`config.mk`:
```
export PLATFORM = ihp-sg13g2
export DESIGN_NAME = maxnet_controller
export DESIGN_NICKNAME = d
export VERILOG_FILES = /design/src/rtl/maxnet_controller.sv
export SDC_FILE = /design/constraint.sdc
export NUM_CORES = 1
export LEC_CHECK = 0
export CORE_MARGIN = 20
export CORE_UTILIZATION = 36
export CTS_BUF_LIST = sg13g2_buf_16
export CTS_CLUSTER_SIZE = 7
export DETAILED_ROUTE_END_ITERATION = 16
export DONT_BUFFER_PORTS = 1
export HOLD_SLACK_MARGIN = 0.1
export PLACE_DENSITY_LB_ADDON = 0.3
export SYNTH_ARGS = -nofsm -noshare
export SYNTH_HDL_FRONTEND = slang
export SYNTH_SLANG_ARGS = --single-unit
```
`constraint.sdc`:
```
create_clock -name clk -period 1.1 [get_ports clk]
set_clock_uncertainty 0.05 [all_clocks]
set_input_delay 0.22 -clock clk [delete_from_list [all_inputs] [get_ports clk]]
set_output_delay 0.22 -clock clk [all_outputs]
set_load 0.03 [all_outputs]
```
`src/rtl/maxnet_controller.sv`:
```
// Sequencing FSM for the four-PU competitive datapath: loads b, seeds a, then loops
// multiply -> accumulate -> check until end_signal or the iteration limit ends the run.
module maxnet_controller #(
    parameter int unsigned MAX_ITER = 31,
    parameter int unsigned CNT_W    = 5
) (
    input  logic             clk,
    input  logic             rst,
    input  logic             start,
    input  logic             z0,
    input  logic             z1,
    input  logic             z2,
    input  logic             z3,
    input  logic             end_signal,
    output logic             b_regs_en,
    output logic             a_regs_en,
    output logic             a_muxs,
    output logic             pu_mult_regs_en,
    output logic             pu_add_regs_en,
    output logic [1:0]       res_mux,
    output logic             done,
    output logic             busy,
    output logic             timeout,
    output logic             no_winner,
    output logic [CNT_W-1:0] iter_count
);

    typedef enum logic [2:0] {
        StIdle,
        StLoadB,
        StLoadA,
        StMult,
        StAdd,
        StCheck,
        StUpdate,
        StDone
    } state_e;

    localparam logic [CNT_W-1:0] MaxIterCnt = CNT_W'(MAX_ITER);
    localparam logic [CNT_W-1:0] CntOne     = CNT_W'(1);

    state_e     state_q;
    state_e     state_d;
    logic       limit_hit;
    logic       all_zero_flags;
    logic [1:0] winner_idx;

    assign limit_hit      = (iter_count == MaxIterCnt);
    assign all_zero_flags = z0 & z1 & z2 & z3;

    // Lowest-index PU whose output is still non-zero; 0 when none survive.
    always_comb begin
        winner_idx = 2'd0;
        if (!z0) begin
            winner_idx = 2'd0;
        end else if (!z1) begin
            winner_idx = 2'd1;
        end else if (!z2) begin
            winner_idx = 2'd2;
        end else if (!z3) begin
            winner_idx = 2'd3;
        end
    end

    always_comb begin
        state_d = state_q;
        unique case (state_q)
            StIdle:   if (start) state_d = StLoadB;
            StLoadB:  state_d = StLoadA;
            StLoadA:  state_d = StMult;
            StMult:   state_d = StAdd;
            StAdd:    state_d = StCheck;
            StCheck:  state_d = (end_signal || limit_hit) ? StDone : StUpdate;
            StUpdate: state_d = StMult;
            StDone:   if (start) state_d = StLoadB;
            default:  state_d = StIdle;
        endcase
    end

    // Strobes are registered from the next state so each one is high exactly while
    // the FSM sits in the corresponding state, with no combinational path to the pins.
    always_ff @(posedge clk or negedge rst) begin
        if (!rst) begin
            state_q         <= StIdle;
            b_regs_en       <= 1'b0;
            a_regs_en       <= 1'b0;
            a_muxs          <= 1'b0;
            pu_mult_regs_en <= 1'b0;
            pu_add_regs_en  <= 1'b0;
            done            <= 1'b0;
            busy            <= 1'b0;
            res_mux         <= 2'd0;
            timeout         <= 1'b0;
            no_winner       <= 1'b0;
            iter_count      <= '0;
        end else begin
            state_q         <= state_d;
            b_regs_en       <= (state_d == StLoadB);
            a_regs_en       <= (state_d == StLoadA) || (state_d == StUpdate);
            a_muxs          <= (state_d == StLoadA);
            pu_mult_regs_en <= (state_d == StMult);
            pu_add_regs_en  <= (state_d == StAdd);
            done            <= (state_d == StDone);
            busy            <= (state_d != StIdle) && (state_d != StDone);

            if (state_d == StLoadB) begin
                res_mux    <= 2'd0;
                timeout    <= 1'b0;
                no_winner  <= 1'b0;
                iter_count <= '0;
            end

            if (state_q == StCheck && state_d == StDone) begin
                res_mux   <= winner_idx;
                no_winner <= all_zero_flags;
                // end_signal has priority over the limit when both hold.
                timeout   <= ~end_signal;
            end

            if (state_q == StUpdate && !limit_hit) begin
                iter_count <= iter_count + CntOne;
            end
        end
    end

endmodule

```
==> results.json, run 1 <==
{
  "core_sq_um": 4287,
  "criticalPathCategory": "register to register",
  "cts_root_buffer": "buf_16",
  "power.internal_w": 0.002167,
  "cts_tree": "done",
  "routedWlPerCell_um": 25.25,
  "htree_num_levels": 2,
  "hpwlAfterDp_um": 2146,
  "switching_share": 0.2620,
  "relSlewSlack": 0.9136,
  "power.static_leakage_nw": 158.3,
  "ys_warn_count": 1,
  "pre_cts_ws_ps": -5.907,
  "rows": 17,
  "power_w": 0.002936,
  "dp.cells": 102,
  "clkPwrFrac": 0.300,
  "hold_viol_final": 0,
  "cts_max_path_buffers": 2,
  "status": "completed",
  "drtAntennaViolNets": 0,
  "timing.final.ws_setup_ps": 110.5,
  "p_seq_frac": 0.520,
  "wl_metal4_um": 28,
  "wirelength_um": 2778,
  "diodes": 0,
  "synth.avg_cell_area_sq_um": 16.88,
  "layout.nets": 119,
  "ff2ff_setup_slack_ps": 110,
  "vdd_drop_max_v": 0.02676,
  "tightest_slew_ps": 216.7,
  "cp-end-kind": "register",
  "max-cap-violations": 0,
  "drv_slew": 0,
  "power_per_cell_area_nw_per_um2": 1550,
  "syn_inst": 96,
  "place_congestion": 0.5465,
  "synth_cell_types": 22,
  "avgViaCountPerCell": 6.145,
  "first_iter_violations": 26,
  "wl_metal2_um": 1406,
  "fin_crit_sh": 0.8995,
  "taps": 0,
  "fp.dieH_um": 107.1,
  "finalCriticalPeriod_ps": 989.5,
  "insertion_delay_ps": 130,
  "dr_wl_metal3_um": 1344,
  "antenna_found_initial": 0,
  "worst_ep_arrival_time_ps": 950,
  "worst_hold_slack_ps": 114.0,
  "start_util": 0.3779,
  "grt_pass1_vias": 701,
  "start_kind": "register",
  "p_sw_w": 0.0007693,
  "io_buffers": 0,
  "hp-class": "primary input to register",
  "syn-cell-area_sq_um": 1620,
  "path_clk_slew_ps": 20,
  "cts_made_buffers": 5,
  "grt_max_degree": 20,
  "ioPinCount": 24,
  "ys_ff_latch": 19,
  "grt_pass1_wl_um": 4543,
  "area_growth_pct": 16.91,
  "p_comb_frac": 0.180,
  "grt-ovfl-total": 0,
  "setup_violations": 0,
  "syn_nets": 104,
  "cp_max_fo": 7,
  "critPathRequiredTime_ps": 1060,
  "yosysSeqAreaShare": 0.5745,
  "die_width_um": 107.1,
  "max_freq_ghz": 1.011,
  "vias": 676,
  "rsz0062_at_grt": "no",
  "drive_gt1_frac": 0.08182,
  "drt_pass1_iterations": 4,
  "drc": 0,
  "fin_cells": 110,
  "die_area_sq_um": 11470,
  "gr-usage-all-layers": 0.03954,
  "cts.sinks": 19,
  "fanout_violations": 0
}
## registers in the layout, summed over array words and instances (netlist names)
register,cells
a_muxs,1
a_regs_en,1
iter_count,5
done,1
res_mux,2
pu_add_regs_en,1
busy,1
timeout,1
b_regs_en,1
no_winner,1
pu_mult_regs_en,1
state_q,3
## through the flow
step / TNS (ps) / utilization / instance area [sq um]
after floorplan: 0 / - / 1620
after global placement: 0 / 0.3838 / 1646
after detailed placement: -7.909 / 0.3838 / 1646
after CTS: 0 / 0.4418 / 1894
after global routing: 0 / 0.4418 / 1894
final: 0 / 0.4418 / 1894
## placed cells by master, fill, tap and decap left out
cell and instances:
dfrbpq_1 19, a21oi_1 11, buf_1 11, inv_1 10, nor2_1 9, o21ai_1 9, nand2_1 8, buf_16 5
and2_1 4, nand3_1 4, nand2b_1 3, a21o_1 3, or2_2 2, a22oi_1 2, nor3_1 2, nor2b_1 1
or2_1 1, a221oi_1 1, or3_1 1, nand3b_1 1, mux2_2 1, nand4_1 1, buf_2 1
## worst max-delay path: stages (launching register included)
cell      delay, ps
dfrbpq_1        220
or3_1           160
a21o_1          190
inv_1            60
a21oi_1          50
mux2_2          140
## path summary, 6_finish.rpt
kind / endpoint / from / cells after the start
max in group asynchronous: timeout$_DFFE_PN0P_ / rst / 0
worst min register to register: pu_mult_regs_en$_DFF_PN0_ / state_q[1]$_DFF_PN0_ / 1
worst min-delay path: timeout$_DFFE_PN0P_ / end_signal / 1
worst max register to register: iter_count[0]$_DFFE_PN0P_ / state_q[2]$_DFF_PN0_ / 5
min in group asynchronous: state_q[1]$_DFF_PN0_ / rst / 0
worst max-delay path: iter_count[0]$_DFFE_PN0P_ / state_q[2]$_DFF_PN0_ / 5
## kinds of logic (layout without fill, tap and decap cells)
group / Yosys count / in the layout / share of synthesized area
buf+inv: 13 / 27 / 0.05935
flops: 19 / 19 / 0.5745
simple gates: 37 / 37 / 0.1960
compound gates: 26 / 26 / 0.1579
mux: 1 / 1 / 0.01232
## synth_stat cells
master	count	area share
or2_1	1	0.0056
a21oi_1	11	0.062
buf_2	2	0.011
inv_1	9	0.030
nand2_1	8	0.036
nand3_1	4	0.022
nand4_1	1	0.0067
a22oi_1	2	0.013
mux2_2	1	0.012
nand2b_1	3	0.017
buf_4	2	0.018
nor3_1	2	0.011
and2_1	4	0.022
or3_1	1	0.0078
dfrbpq_1	19	0.57
or2_2	2	0.013
o21ai_1	9	0.050
a21o_1	3	0.024
nor2_1	9	0.040
nand3b_1	1	0.0078
nor2b_1	1	0.0056
a221oi_1	1	0.0090
## layout make-up
type,instances,area (sq um)
inverter,9,48.99
clock inverter,1,5.443
fill,267,2393
clock buffer,5,226.8
sequential,19,930.8
multi-input combinational,64,593.3
timing repair buffer,12,88.91
## routing by layer
metal,vias up,share of wire,track usage
Metal1,367,-,-
Metal2,301,0.51,0.1011
Metal3,8,0.48,0.06205
Metal4,0,0.010,0
Metal5,-,0,0
## power groups by stage
stage               Combinational, W  Clock (W)  Sequential (W)
finish                      0.000528   0.000882         0.00153
global route                0.000614   0.000925         0.00156
CTS                         0.000535   0.000896         0.00154
detailed placement          0.000532          0         0.00154
global placement            0.000519          0         0.00154
floorplan                   0.000393          0         0.00155
## repair_timing
item,4_1_cts,5_1_grt
setup buffers,2,0
resized for setup,0,0
setup endpoints to repair,2,0
hold buffers,0,0
endpoints found under the hold margin,0,0
Note: power is estimated with default switching activity, not from simulation.
==> run 2: changes to the inputs <==
--- a/config.mk
+++ b/config.mk
@@ -6,7 +6,7 @@
 export NUM_CORES = 1
 export LEC_CHECK = 0
 export CORE_MARGIN = 20
-export CORE_UTILIZATION = 36
+export CORE_UTILIZATION = 30
 export CTS_BUF_LIST = sg13g2_buf_16
 export CTS_CLUSTER_SIZE = 7
 export DETAILED_ROUTE_END_ITERATION = 16
==> constraint.sdc (replaced) <==
create_clock -name clk -period 1.1 [get_ports clk]
set_clock_uncertainty 0.05 [all_clocks]
set_input_delay 0.22 -clock clk [delete_from_list [all_inputs] [get_ports clk]]
set_output_delay 0.22 -clock clk [all_outputs]
set_load 0.01 [all_outputs]
==> results.json, run 2 (same netlist as run 1, synthesis figures left out) <==
{
  "status": "completed",
  "worst_ep_arrival_time_ps": 970,
  "htree_num_levels": 2,
  "finalCriticalPeriod_ps": 1007,
  "finalInstanceArea_sq_um": 1903,
  "gr-usage-all-layers": 0.03287,
  "fin_cells": 111,
  "die_area_sq_um": 12880,
  "rsz0062_at_grt": "no",
  "largest_register_ffs": 5,
  "holdPathStages": 1,
  "vias": 670,
  "max_freq_ghz": 0.9929,
  "drtAntennaViolNets": 0,
  "path_cells": "buf_2 -> inv_1 -> nor2_1 -> and2_1 -> o21ai_1",
  "hp-start": "end_signal",
  "holdPathEnd": "timeout$_DFFE_PN0P_",
  "cts_made_buffers": 5,
  "io_buffers": 0,
  "slowest_delay_ps": 230,
  "r2r_cells": 5,
  "rows": 18,
  "tightest_slew_ps": 214.8,
  "cts_tree": "done",
  "grt_pass1_vias": 674,
  "taps": 0,
  "critPathRequiredTime_ps": 1060,
  "path_clk_slew_ps": 20,
  "start_kind": "register",
  "diodes": 0,
  "core_sq_um": 4964,
  "path_buf_inv": 2,
  "cts_max_path_buffers": 2,
  "cp_slowest_cell": "dfrbpq_1",
  "first_iter_violations": 42,
  "fanout_violations": 0,
  "dp.cells": 104,
  "layout_commonest_cell": "dfrbpq_1",
  "grt-ovfl-total": 0,
  "drc": 0,
  "r2r-start": "state_q[2]$_DFF_PN0_",
  "grt_max_degree": 20,
  "top_register": "iter_count",
  "criticalPathCategory": "register to register",
  "setup_violations": 0,
  "insertion_delay_ps": 130,
  "start_util": 0.3264,
  "cts.sinks": 19,
  "routedWlPerCell_um": 25.14,
  "antenna_found_initial": 0,
  "area_growth_pct": 17.47,
  "ff2ff_setup_slack_ps": 90,
  "fin_crit_sh": 0.9156,
  "hpwlAfterDp_um": 2155,
  "r2r_end": "res_mux[0]$_DFFE_PN0P_",
  "max-cap-violations": 0,
  "relSlewSlack": 0.9143,
  "die_width_um": 113.5,
  "vdd_drop_max_v": 0.006790,
  "grt_pass1_wl_um": 4320,
  "cp_max_fo": 7,
  "power_per_cell_area_nw_per_um2": 1476,
  "layout.nets": 120,
  "place_congestion": 0.5129,
  "hold_viol_final": 0,
  "drt_pass1_iterations": 4,
  "cp-end-kind": "register",
  "drive_gt1_frac": 0.09009,
  "drv_slew": 0,
  "worst_hold_slack_ps": 116.1,
  "ioPinCount": 24,
  "hp-class": "primary input to register",
  "post_dp_cell_area_sq_um": 1662,
  "n_fill_cell": 319,
  "mostFrequentLayoutCells": "dfrbpq_1, a21oi_1, buf_1",
  "power_w": 0.002810,
  "avgViaCountPerCell": 6.036,
  "cts_root_buffer": "buf_16",
  "fp.dieH_um": 113.5,
  "wirelength_um": 2791,
  "critical_path.top_delay_family": "simple AND/OR/NAND/NOR gates",
  "top_regs": "iter_count (5), state_q (3), res_mux (2)",
  "power.static_leakage_nw": 200.8,
  "fin_tns_setup_ps": 0
}
[run 2: where the power goes]
part,switching [W],total (W),internal [W]
logic,0.000265,0.000477,0.000212
clock network,0.000226,0.000890,0.000663
registers,0.000149,0.00144,0.00129
[run 2: through the flow]
step,setup slack [ps],utilization
after floorplan,83.69,-
after global placement,108.0,0.3348
after detailed placement,70.37,0.3348
after CTS,65.60,0.3816
after global routing,11.34,0.3834
final,92.89,0.3834
[run 2: metal layers]
metal,GRT usage,up-vias,wire [um]
Metal2,0.07982,286,1380
Metal3,0.05467,14,1360
Metal1,-,370,-
Metal5,0,-,0
Metal4,0,0,50
[run 2: repair_timing]
action | CTS | global route
endpoints found under the setup margin | 0 | 1
setup buffers | 0 | 1
gates resized for setup | 0 | 0
hold buffers | 0 | 0
[run 2: worst max-delay path by stage]
stage | end | depth (start not counted) | slack [ps] | startpoint
2_1_floorplan | no_winner$_DFFE_PN0P_ | 4 | 80 | iter_count[0]$_DFFE_PN0P_
4_1_cts | res_mux[1]$_DFFE_PN0P_ | 4 | 70 | iter_count[0]$_DFFE_PN0P_
6_report | res_mux[0]$_DFFE_PN0P_ | 5 | 90 | state_q[2]$_DFF_PN0_
3_5_place_dp | res_mux[0]$_DFFE_PN0P_ | 4 | 70 | iter_count[0]$_DFFE_PN0P_
3_3_place_gp | state_q[0]$_DFF_PN0_ | 5 | 110 | iter_count[0]$_DFFE_PN0P_
5_1_grt | iter_count[0]$_DFFE_PN0P_ | 5 | 10 | state_q[1]$_DFF_PN0_
[run 2: area by class of cell]
class                           instances  area, sq um  share of cell area
Timing Repair Buffer                   13        97.98             0.05148
Clock buffer                            5        226.8              0.1192
Sequential cell                        19        930.8              0.4890
Inverter                                9        48.99             0.02574
Clock inverter                          1        5.443            0.002860
Multi-Input combinational cell         64        593.3              0.3117
[run 2: worst register-to-register path: cells and delay by family, from the launching register on]
kind            cells  stage delay, ps
compound gates      1              70
buf+inv             2             170
flops               1             230
simple gates        2             360
